$ cat src/rtl/serial_alu_n.sv
// ============================================================================
// Module   : serial_alu_n
// Purpose  : WIDTH-bit bit-serial ALU, LSB first, start/busy/done handshake.
// Revision : 1.0  initial parametrised release
// ============================================================================
`default_nettype none

module serial_alu_n #(
   parameter int WIDTH = 4
) (
   input  logic             clk,
   input  logic             rst,
   input  logic             start,
   input  logic [2:0]       opcode,
   input  logic [WIDTH-1:0] a,
   input  logic [WIDTH-1:0] b,
   output logic             busy,
   output logic             done,
   output logic [WIDTH-1:0] result,
   output logic             carry,
   output logic             sign,
   output logic             zero,
   output logic             ovf
);

   localparam int IW = (WIDTH > 1) ? $clog2(WIDTH) : 1;
   localparam logic [IW-1:0]    c_last    = IW'(WIDTH - 1);
   localparam logic [IW-1:0]    c_idx_one = IW'(1);
   localparam logic [WIDTH-1:0] c_one     = WIDTH'(1);

   localparam logic [2:0] c_op_clr  = 3'b000;
   localparam logic [2:0] c_op_xnor = 3'b001;
   localparam logic [2:0] c_op_sub  = 3'b010;
   localparam logic [2:0] c_op_nand = 3'b011;
   localparam logic [2:0] c_op_add  = 3'b100;
   localparam logic [2:0] c_op_abs  = 3'b101;

   typedef enum logic [1:0] {
      S_IDLE   = 2'd0,
      S_RUN    = 2'd1,
      S_FINISH = 2'd2
   } state_t;

   state_t           r_state;
   logic [WIDTH-1:0] r_a;
   logic [WIDTH-1:0] r_b;
   logic [WIDTH-1:0] r_sh;
   logic [2:0]       r_op;
   logic [IW-1:0]    r_idx;
   logic             r_cy;

   logic             w_ai;
   logic             w_bi;
   logic             w_bit;
   logic             w_cy_nxt;
   logic             w_msb;
   logic             w_ovf_add;
   logic             w_ovf_sub;
   logic             w_neg;
   logic [WIDTH-1:0] w_mag;

   assign w_ai = r_a[r_idx];
   assign w_bi = r_b[r_idx];

   // One bit slice; r_cy holds carry for ADD and borrow for SUB/ABS_SUB.
   always_comb begin
      w_bit    = 1'b0;
      w_cy_nxt = r_cy;
      case (r_op)
         c_op_xnor: w_bit = ~(w_ai ^ w_bi);
         c_op_nand: w_bit = ~(w_ai & w_bi);
         c_op_add: begin
            w_bit    = w_ai ^ w_bi ^ r_cy;
            w_cy_nxt = (w_ai & w_bi) | ((w_ai ^ w_bi) & r_cy);
         end
         c_op_sub, c_op_abs: begin
            w_bit    = w_ai ^ w_bi ^ r_cy;
            w_cy_nxt = (~w_bi & w_ai) | (~(w_ai ^ w_bi) & r_cy);
         end
         default: ;
      endcase
   end

   assign w_msb     = r_sh[WIDTH-1];
   assign w_ovf_add = (r_a[WIDTH-1] == r_b[WIDTH-1]) && (w_msb != r_a[WIDTH-1]);
   assign w_ovf_sub = (r_b[WIDTH-1] != r_a[WIDTH-1]) && (w_msb != r_b[WIDTH-1]);
   assign w_neg     = w_msb ^ w_ovf_sub;
   assign w_mag     = w_neg ? (~r_sh + c_one) : r_sh;

   always_ff @(posedge clk) begin
      if (rst) begin
         r_state <= S_IDLE;
         r_a     <= '0;
         r_b     <= '0;
         r_sh    <= '0;
         r_op    <= c_op_clr;
         r_idx   <= '0;
         r_cy    <= 1'b0;
         busy    <= 1'b0;
         done    <= 1'b0;
         result  <= '0;
         carry   <= 1'b0;
         sign    <= 1'b0;
         zero    <= 1'b1;
         ovf     <= 1'b0;
      end else begin
         case (r_state)
            S_IDLE: begin
               done <= 1'b0;
               if (start) begin
                  r_a   <= a;
                  r_b   <= b;
                  r_op  <= opcode;
                  r_idx <= '0;
                  r_cy  <= 1'b0;
                  busy  <= 1'b1;
                  if (opcode != c_op_clr && opcode <= c_op_abs)
                     r_state <= S_RUN;
                  else
                     r_state <= S_FINISH;
               end
            end
            S_RUN: begin
               // Bits enter at the MSB end so bit 0 lands at position 0 after WIDTH shifts.
               r_sh  <= {w_bit, r_sh[WIDTH-1:1]};
               r_cy  <= w_cy_nxt;
               r_idx <= r_idx + c_idx_one;
               if (r_idx == c_last)
                  r_state <= S_FINISH;
            end
            S_FINISH: begin
               done    <= 1'b1;
               busy    <= 1'b0;
               r_state <= S_IDLE;
               case (r_op)
                  c_op_clr: begin
                     result <= '0;
                     carry  <= 1'b0;
                     sign   <= 1'b0;
                     zero   <= 1'b1;
                     ovf    <= 1'b0;
                  end
                  c_op_xnor, c_op_nand: begin
                     result <= r_sh;
                     carry  <= 1'b0;
                     sign   <= w_msb;
                     zero   <= (r_sh == '0);
                     ovf    <= 1'b0;
                  end
                  c_op_add: begin
                     result <= r_sh;
                     carry  <= r_cy;
                     sign   <= w_msb;
                     zero   <= (r_sh == '0);
                     ovf    <= w_ovf_add;
                  end
                  c_op_sub: begin
                     result <= r_sh;
                     carry  <= r_cy;
                     sign   <= w_msb;
                     zero   <= (r_sh == '0);
                     ovf    <= w_ovf_sub;
                  end
                  c_op_abs: begin
                     result <= w_mag;
                     carry  <= r_cy;
                     sign   <= w_neg;
                     zero   <= (w_mag == '0);
                     ovf    <= 1'b0;
                  end
                  default: ;
               endcase
            end
            default: r_state <= S_IDLE;
         endcase
      end
   end

endmodule

`default_nettype wire

$ cat config.mk
export PLATFORM = ihp-sg13g2
export DESIGN_NAME = serial_alu_n
export DESIGN_NICKNAME = d
export VERILOG_FILES = /design/src/rtl/serial_alu_n.sv
export SDC_FILE = /design/constraint.sdc
export NUM_CORES = 1
export LEC_CHECK = 0
export BUFFER_PORTS_ARGS = -buffer_cell sg13g2_buf_2
export CAP_MARGIN = 20
export CELL_PAD_IN_SITES_DETAIL_PLACEMENT = 1
export CELL_PAD_IN_SITES_GLOBAL_PLACEMENT = 1
export CORE_UTILIZATION = 40
export DETAILED_ROUTE_END_ITERATION = 8
export PLACE_DENSITY_LB_ADDON = 0.08
export SETUP_SLACK_MARGIN = 0.1
export SLEW_MARGIN = 20
export SYNTH_ARGS = -nofsm -noshare
export SYNTH_HDL_FRONTEND = slang
export SYNTH_SLANG_ARGS = --single-unit
$ cat constraint.sdc
create_clock -name clk -period 1.2 [get_ports clk]
set_clock_uncertainty 0.2 [all_clocks]
set_input_delay 0.18 -clock clk [delete_from_list [all_inputs] [get_ports clk]]
set_output_delay 0.18 -clock clk [all_outputs]
set_load 0.05 [all_outputs]
==> results of run 1 <==
state kept, by name, summed over array words and instances, names as in the netlist:
signal   flops
sign         1
r_sh         4
r_b          4
r_a          4
r_op         3
busy         1
ovf          1
done         1
r_state      2
r_idx        2
result       4
r_cy         1
carry        1
zero         1
routing by layer:
| metal | vias to the layer above | routed length [µm] | track usage [%] | part of all wire, % |
|---|---|---|---|---|
| Metal1 | 919 | - | - | - |
| Metal5 | - | 0 | 0 | 0 |
| Metal4 | 0 | 167 | 0 | 2.2 |
| Metal2 | 756 | 4690 | 18.5 | 63 |
| Metal3 | 39 | 2630 | 8.58 | 35 |
worst max-delay path by stage:
stage	end	start	slack, ns
global placement	r_cy	r_idx[0]	-0.01
finish	r_sh[3]	r_idx[0]	-0.14
floorplan	r_cy	r_idx[0]	-0.1
detailed placement	r_cy	r_idx[0]	-0.08
CTS	r_cy	r_idx[0]	-0.08
global route	r_sh[3]	r_idx[0]	-0.19
power groups by stage:
stage | Combinational, mW | Sequential, mW | Clock [mW]
floorplan | 0.191 | 1.47 | 0
global placement | 0.294 | 1.45 | 0
detailed placement | 0.304 | 1.45 | 0
CTS | 0.347 | 1.44 | 0.617
global route | 0.438 | 1.45 | 0.675
finish | 0.403 | 1.44 | 0.605
worst reg2reg max path, delay by kind of cell, from the launching register on:
family / cells / stage delay, ns
muxes: 1 / 0.29
DFF: 1 / 0.21
xor gates and xnor gates: 1 / 0.12
buffers and inverters: 2 / 0.17
AOI/OAI and AO/OA: 2 / 0.23
timing repair:
action | in CTS | in global routing
setup buffers | 4 | 19
cloned | 0 | 0
hold endpoints to repair | 13 | 0
hold buffers | 12 | 0
pin swaps | 8 | 21
setup endpoints to repair | 19 | 24
resized for setup | 12 | 22
kinds of logic after synthesis:
group | after synthesis | synth area share (%)
compound gates | 49 | 15.5
xor+xnor | 3 | 1.40
buf+inv | 22 | 7.15
flops | 30 | 47.1
mux | 6 | 4.83
other cells | 1 | 0.233
simple gates | 88 | 23.8
final cells by class:
type	count	share of cell area, %
Multi-Input combinational cell	146	34.5
Sequential cell	30	34.0
Timing Repair Buffer	89	21.0
Tie cell	30	5.00
Clock buffer	14	3.84
Inverter	10	1.38
Clock inverter	2	0.250
metrics by stage:
step	power [mW]	hold WS [ns]	util, %
after floorplan	1.66	0.0772	-
after global placement	1.75	0.0810	49.8
after detailed placement	1.76	0.0934	49.8
after CTS	2.41	0.00551	56.2
after global routing	2.56	0.0178	59.6
final	2.45	0.00896	59.6
cell usage in the layout, fill, tap and decap left out, types with 2 or more instances in the layout:
cell / count
a21oi_1: 26
a21oi_2: 3
a221oi_1: 3
a22oi_1: 6
buf_1: 43
buf_2: 31
buf_4: 12
buf_8: 5
dfrbpq_1: 24
dfrbpq_2: 6
dlygate4sd3_1: 12
inv_1: 9
inv_2: 3
mux2_1: 3
mux4_1: 2
nand2_1: 39
nand2_2: 3
nand2b_1: 3
nand3_1: 6
nand4_1: 2
nor2_1: 9
nor2_2: 4
nor2b_1: 2
nor2b_2: 5
nor3_1: 4
nor4_2: 3
o21ai_1: 9
or3_1: 2
tiehi: 30
xnor2_1: 2
==> impl_table.tex, run 1 <==
\begin{tabular}{lr}
\hline
Metric & Value \\
\hline
\multicolumn{2}{l}{\textbf{GRT}} \\
Maximum number of pins on one net before global-route repair & 9 \\
Wire length of the first global-routing pass & 11100 µm \\
Antenna violations before repair & 0 \\
GRT Util Overall & 6.45\% \\
GRT overflow & 0 \\
Via count of the first global-routing pass & 1728 \\
\multicolumn{2}{l}{\textbf{Die}} \\
Number of primary I/O pins & 24 \\
Row count & 22 \\
Placeable core area & 0.00730 mm² \\
Die ar. & 0.0152 mm² \\
Initial standard-cell utilization of the core & 42.7\% \\
Horizontal die dimension & 123 µm \\
Well-Tap Cells & 0 \\
Floorplan die height & 123 µm \\
\multicolumn{2}{l}{\textbf{Route}} \\
DRC violations left & 0 \\
Wire length reported by the detailed router & 7480 µm \\
DRC marker count from the first detailed-route iteration & 74 \\
Routed vias/inst & 5.34 \\
Detailed-router iteration count before antenna repair & 4 \\
Average routed wire per standard cell & 23.3 µm \\
Via Count & 1714 \\
Count of antenna-violating nets left after detailed routing & 0 \\
\multicolumn{2}{l}{\textbf{STA}} \\
Setup-violating endpoint count in the final report & 2 \\
Worst max-slew margin expressed relative to the limit & 90.2\% \\
Period utilisation layout & 111\% \\
Max Slew Vio Count & 0 \\
Final hold violation count & 0 \\
Sum of negative setup slack & -0.262 ns \\
Slew at the pin with the worst max-slew slack & 0.247 ns \\
Least setup slack across all paths after layout & -0.136 ns \\
Final min period & 1.34 ns \\
Pins over their fanout limit & 0 \\
Setup repair after global routing missed its margin & true \\
Highest achievable clock rate & 749 MHz \\
\multicolumn{2}{l}{\textbf{Synthesis}} \\
Gate count of the mapped netlist & 199 \\
Most frequent cell after synthesis & nand2\_1 \\
YS warnings & 1 \\
Prevailing post-synth register cell & dfrbpq\_1 \\
Top cell type's share of synthesized area & 47.1\% \\
Avg Cell Area, Syn & 15.7 µm² \\
Commonest cells in the synthesized netlist & nand2\_1, dfrbpq\_1, a21oi\_1 \\
Mapped cell area & 0.00312 mm² \\
Top cells by area in the synthesized netlist & dfrbpq\_1, nand2\_1, a21oi\_1 \\
Seq cells post-synth & 30 \\
Register area share after synthesis & 47.1\% \\
Leading area contributor after synthesis & dfrbpq\_1 \\
Distinct cells, synth & 34 \\
\multicolumn{2}{l}{\textbf{Clock tree}} \\
Worst-path clk slew & 0.04 ns \\
Num CTS Buffers & 9 \\
Number of H-tree levels & 3 \\
Root buffer cell & buf\_4 \\
CTS tree & done \\
Clk sink count & 30 \\
Number of buffers on the longest clock path & 2 \\
Latest clock arrival within the worst-skew pair & 0.23 ns \\
\multicolumn{2}{l}{\textbf{Critical path}} \\
Longest individual stage delay on the worst path & 0.29 ns \\
Worst path arrival time & 1.24 ns \\
Total buffers and inverters traversed by the critical path & 2 \\
Kind of start point of the critical path & register \\
CP max stage cell & mux4\_1 \\
Dominant delay contributor by cell family on the critical path & multiplexers \\
Most Frequent Cell on Critical Path & buf\_1 \\
RR Startpoint & r\_idx[0] \\
Crit path max fanout & 5 \\
Cell depth of the worst setup path & 6 \\
Setup slack on the worst flop-to-flop path & -0.14 ns \\
Data required time at the worst endpoint & 1.11 ns \\
Endpoint type of the worst setup path & register \\
Ordered list of cells on the worst path & mux4\_1 -> buf\_1 -> buf\_1 -> xnor2\_1 -> a22oi\_1 -> a21oi\_1 \\
CP Class & reg -> reg \\
Cell depth of the worst flop-to-flop path & 6 \\
R2r endpoint & r\_sh[3] \\
\multicolumn{2}{l}{\textbf{Final layout}} \\
Nets@finish & 330 \\
Post-synthesis to final-layout area growth & 39.4\% \\
Seq. cell area & 0.00148 mm² \\
Antenna diode instance count & 0 \\
Area of the multi-input gates & 0.00150 mm² \\
Layout cell share with drive strength beyond 1 & 24.9\% \\
Non-filler instance count after layout & 321 \\
Fill count & 503 \\
Post-route cell area & 0.00435 mm² \\
\multicolumn{2}{l}{\textbf{Place}} \\
Number of buffer cells added on primary ports & 23 \\
Weighted congestion at the end of routability-driven global placement & 0.485 \\
Cells after DPL & 270 \\
Pre-CTS setup slack & -0.0807 ns \\
Post-detailed-placement half-perimeter wirelength & 5080 µm \\
Placed cell areas & 0.00364 mm² \\
\multicolumn{2}{l}{\textbf{Pwr}} \\
Combinational power share & 16.4\% \\
Cell-internal power & 1.93 mW \\
Clock network power share & 24.7\% \\
Sw frac & 21.4\% \\
Peak supply drop & 5000 µV \\
Net switching power of the design & 0.524 mW \\
Sequential fraction of design power & 58.9\% \\
Cell leakage power & 177 nW \\
Power density over the cells & 564 mW/mm² \\
\multicolumn{2}{l}{\textbf{Hold path}} \\
Hold path endpoint & zero \\
Hold-critical path depth & 3 \\
Worst hold path startpoint & rst \\
Class of the worst hold path & in -> reg \\
\multicolumn{2}{l}{\textbf{Status}} \\
Violations in the final reports & setup timing \\
Status & finished, violations left \\
\multicolumn{2}{l}{\textbf{Flow run}} \\
Number of maximum-capacitance constraint violations & 0 \\
\hline
\end{tabular}
Note: power is estimated with default switching activity, not from simulation.
==> run 2, diff against run 1 <==
Settings changed: GPL_ROUTABILITY_DRIVEN set to 0, HOLD_SLACK_MARGIN set to 0.02.
==> run 2 against run 1 <==
The flow still finishes with violations (setup timing). Critical path type unchanged. Core utilization unchanged. Flip-flop and latch count is the same. Clock-buffer cell count unchanged. Cell count did not move. Hold slack gained 0.073 ns. Die area did not move. First-iteration DRC count is 8.1% higher. Global-route usage about the same. Via count decreased by 0.47%. Register-to-register slack about the same. Setup slack gained 0.0084 ns.
==> impl_table.tex, run 2 (synthesis gave the netlist of run 1 again) <==
\begin{tabular}{lr}
\hline
Metric & Value \\
\hline
\multicolumn{2}{l}{\textbf{Status}} \\
Status & finished, violations left \\
Violations in the final reports & setup timing \\
\multicolumn{2}{l}{\textbf{Clock tree}} \\
Num CTS Buffers & 9 (unchanged) \\
Worst-path clk slew & 0.04 ns (about the same) \\
Clk sink count & 30 (unchanged) \\
Number of buffers on the longest clock path & 2 (unchanged) \\
Latest clock arrival within the worst-skew pair & 0.23 ns (about the same) \\
CTS tree & done \\
Number of H-tree levels & 3 (unchanged) \\
Root buffer cell & buf\_4 \\
\multicolumn{2}{l}{\textbf{Pwr}} \\
Net switching power of the design & 0.521 mW (-0.49\%) \\
Clock network power share & 24.7\% (about the same) \\
Cell leakage power & 177 nW (unchanged) \\
Cell-internal power & 1.93 mW (about the same) \\
Peak supply drop & 5000 µV (about the same) \\
Power density over the cells & 563 mW/mm² (-0.11\%) \\
Overall power consumption & 2.45 mW (-0.11\%) \\
Combinational power share & 16.4\% (about the same) \\
Sequential fraction of design power & 58.9\% (about the same) \\
Sw frac & 21.3\% (-0.083 points) \\
\multicolumn{2}{l}{\textbf{Route}} \\
Average routed wire per standard cell & 23.3 µm (about the same) \\
Wire length on Metal2 & 4600 µm (-1.8\%) \\
Routed vias/inst & 5.31 (-0.47\%) \\
Detailed-routed wire length on Metal4 & 255 µm (+53\%) \\
DRC marker count from the first detailed-route iteration & 80 (+8.1\%) \\
Wire length on Metal3 & 2620 µm (-0.27\%) \\
Wire length reported by the detailed router & 7480 µm (about the same) \\
Count of antenna-violating nets left after detailed routing & 0 (unchanged) \\
DRC violations left & 0 (unchanged) \\
Via Count & 1706 (-0.47\%) \\
Detailed-router iteration count before antenna repair & 4 (unchanged) \\
\multicolumn{2}{l}{\textbf{STA}} \\
Setup repair after global routing missed its margin & true \\
Slew at the pin with the worst max-slew slack & 0.246 ns (-0.000820 ns) \\
Final min period & 1.33 ns (-0.00838 ns) \\
Highest achievable clock rate & 753 MHz (+0.63\%) \\
Period utilisation layout & 111\% (-0.70 points) \\
Pins over their fanout limit & 0 (unchanged) \\
Max Slew Vio Count & 0 (unchanged) \\
Setup-violating endpoint count in the final report & 2 (unchanged) \\
Least setup slack across all paths after layout & -0.127 ns (+0.00838 ns) \\
Sum of negative setup slack & -0.252 ns (+0.00967 ns) \\
Final hold violation count & 0 (unchanged) \\
Worst hold slack & 0.0818 ns (+0.0729 ns) \\
Worst max-slew margin expressed relative to the limit & 90.2\% (about the same) \\
\multicolumn{2}{l}{\textbf{Die}} \\
Initial standard-cell utilization of the core & 42.7\% (unchanged) \\
Placeable core area & 0.00730 mm² (unchanged) \\
Die ar. & 0.0152 mm² (unchanged) \\
Floorplan die height & 123 µm (unchanged) \\
Row count & 22 (unchanged) \\
Number of primary I/O pins & 24 (unchanged) \\
Horizontal die dimension & 123 µm (unchanged) \\
Well-Tap Cells & 0 (unchanged) \\
\multicolumn{2}{l}{\textbf{Critical path}} \\
CP max stage cell & mux4\_1 \\
Total buffers and inverters traversed by the critical path & 2 (unchanged) \\
Endpoint type of the worst setup path & register \\
Longest individual stage delay on the worst path & 0.29 ns (about the same) \\
Worst path arrival time & 1.23 ns (about the same) \\
Data required time at the worst endpoint & 1.11 ns (about the same) \\
Crit path max fanout & 5 (unchanged) \\
Dominant delay contributor by cell family on the critical path & multiplexers \\
CP Class & reg -> reg \\
Ordered list of cells on the worst path & mux4\_1 -> buf\_1 -> buf\_1 -> xnor2\_1 -> a22oi\_1 -> a21oi\_1 \\
Most Frequent Cell on Critical Path & buf\_1 \\
Kind of start point of the critical path & register \\
\multicolumn{2}{l}{\textbf{Final layout}} \\
Leading cell types in the layout, fill and taps excluded & buf\_1, nand2\_1, buf\_2 \\
Post-synthesis to final-layout area growth & 39.4\% (unchanged) \\
Antenna diode instance count & 0 (unchanged) \\
Post-route cell area & 0.00435 mm² (unchanged) \\
Layout cell share with drive strength beyond 1 & 24.9\% (unchanged) \\
Nets@finish & 330 (unchanged) \\
Post-layout util & 59.6\% (unchanged) \\
Most frequent standard cell in the layout excluding fill and tap cells & buf\_1 \\
Non-filler instance count after layout & 321 (unchanged) \\
\multicolumn{2}{l}{\textbf{GRT}} \\
GRT Util Overall & 6.44\% (-0.0066 points) \\
Wire length of the first global-routing pass & 11100 µm (-0.14\%) \\
Maximum number of pins on one net before global-route repair & 9 (unchanged) \\
Antenna violations before repair & 0 (unchanged) \\
Via count of the first global-routing pass & 1731 (+0.17\%) \\
GRT overflow & 0 (unchanged) \\
\multicolumn{2}{l}{\textbf{Place}} \\
Number of buffer cells added on primary ports & 23 (unchanged) \\
Pre-CTS setup slack & -0.0807 ns (unchanged) \\
Post-detailed-placement half-perimeter wirelength & 5080 µm (unchanged) \\
Placed cell areas & 0.00364 mm² (unchanged) \\
Cells after DPL & 270 (unchanged) \\
\multicolumn{2}{l}{\textbf{Hold path}} \\
Class of the worst hold path & in -> reg \\
\multicolumn{2}{l}{\textbf{Flow run}} \\
Number of maximum-capacitance constraint violations & 0 (unchanged) \\
\hline
\end{tabular}
## run 2: area by class of cell
class                      instances  area [µm²]
inverter                          10        59.9
multi-input combinational        146        1500
clock buffer                      14         167
sequential                        30        1480
clock inverter                     2        10.9
timing repair buffer              89         914
fill                             503        2950
tie                               30         218
## run 2: worst reg2reg max path, stage delays in order (launching register included)
cell      delay, ns
dfrbpq_2       0.21
mux4_1         0.29
buf_1          0.09
buf_1          0.08
xnor2_1        0.11
a22oi_1        0.12
a21oi_1        0.10
## run 2: path summary, 6_finish.rpt
kind              from          to  slack [ns]  cells past startpoint
min          opcode[1]  r_state[0]        0.08                      4
min reg2reg     r_a[2]      r_a[2]        0.11                      2
max reg2reg   r_idx[0]     r_sh[3]       -0.13                      6
max           r_idx[0]     r_sh[3]       -0.13                      6
## run 2: power groups by stage
stage               logic, mW  clock network (mW)  registers, mW
floorplan               0.191                   0           1.47
global placement        0.294                   0           1.45
detailed placement      0.304                   0           1.45
CTS                     0.347               0.617           1.44
global route            0.438               0.675           1.45
finish                  0.402               0.604           1.44
## run 2: what timing repair did
action	4_1_cts	5_1_grt
gates resized for setup	12	22
hold buffers	12	0
gates cloned	0	0
pin swaps	8	21
endpoints found under the setup margin	19	24
setup buffers	4	19
endpoints found under the hold margin	14	0
## run 2: per-layer routing
layer   up-vias  global-route usage [%]  part of all wire [%]
Metal1      918                       -                     -
Metal5        -                       0                     0
Metal4        0                       0                   3.4
Metal2      743                    18.5                    62
Metal3       45                    8.58                    35
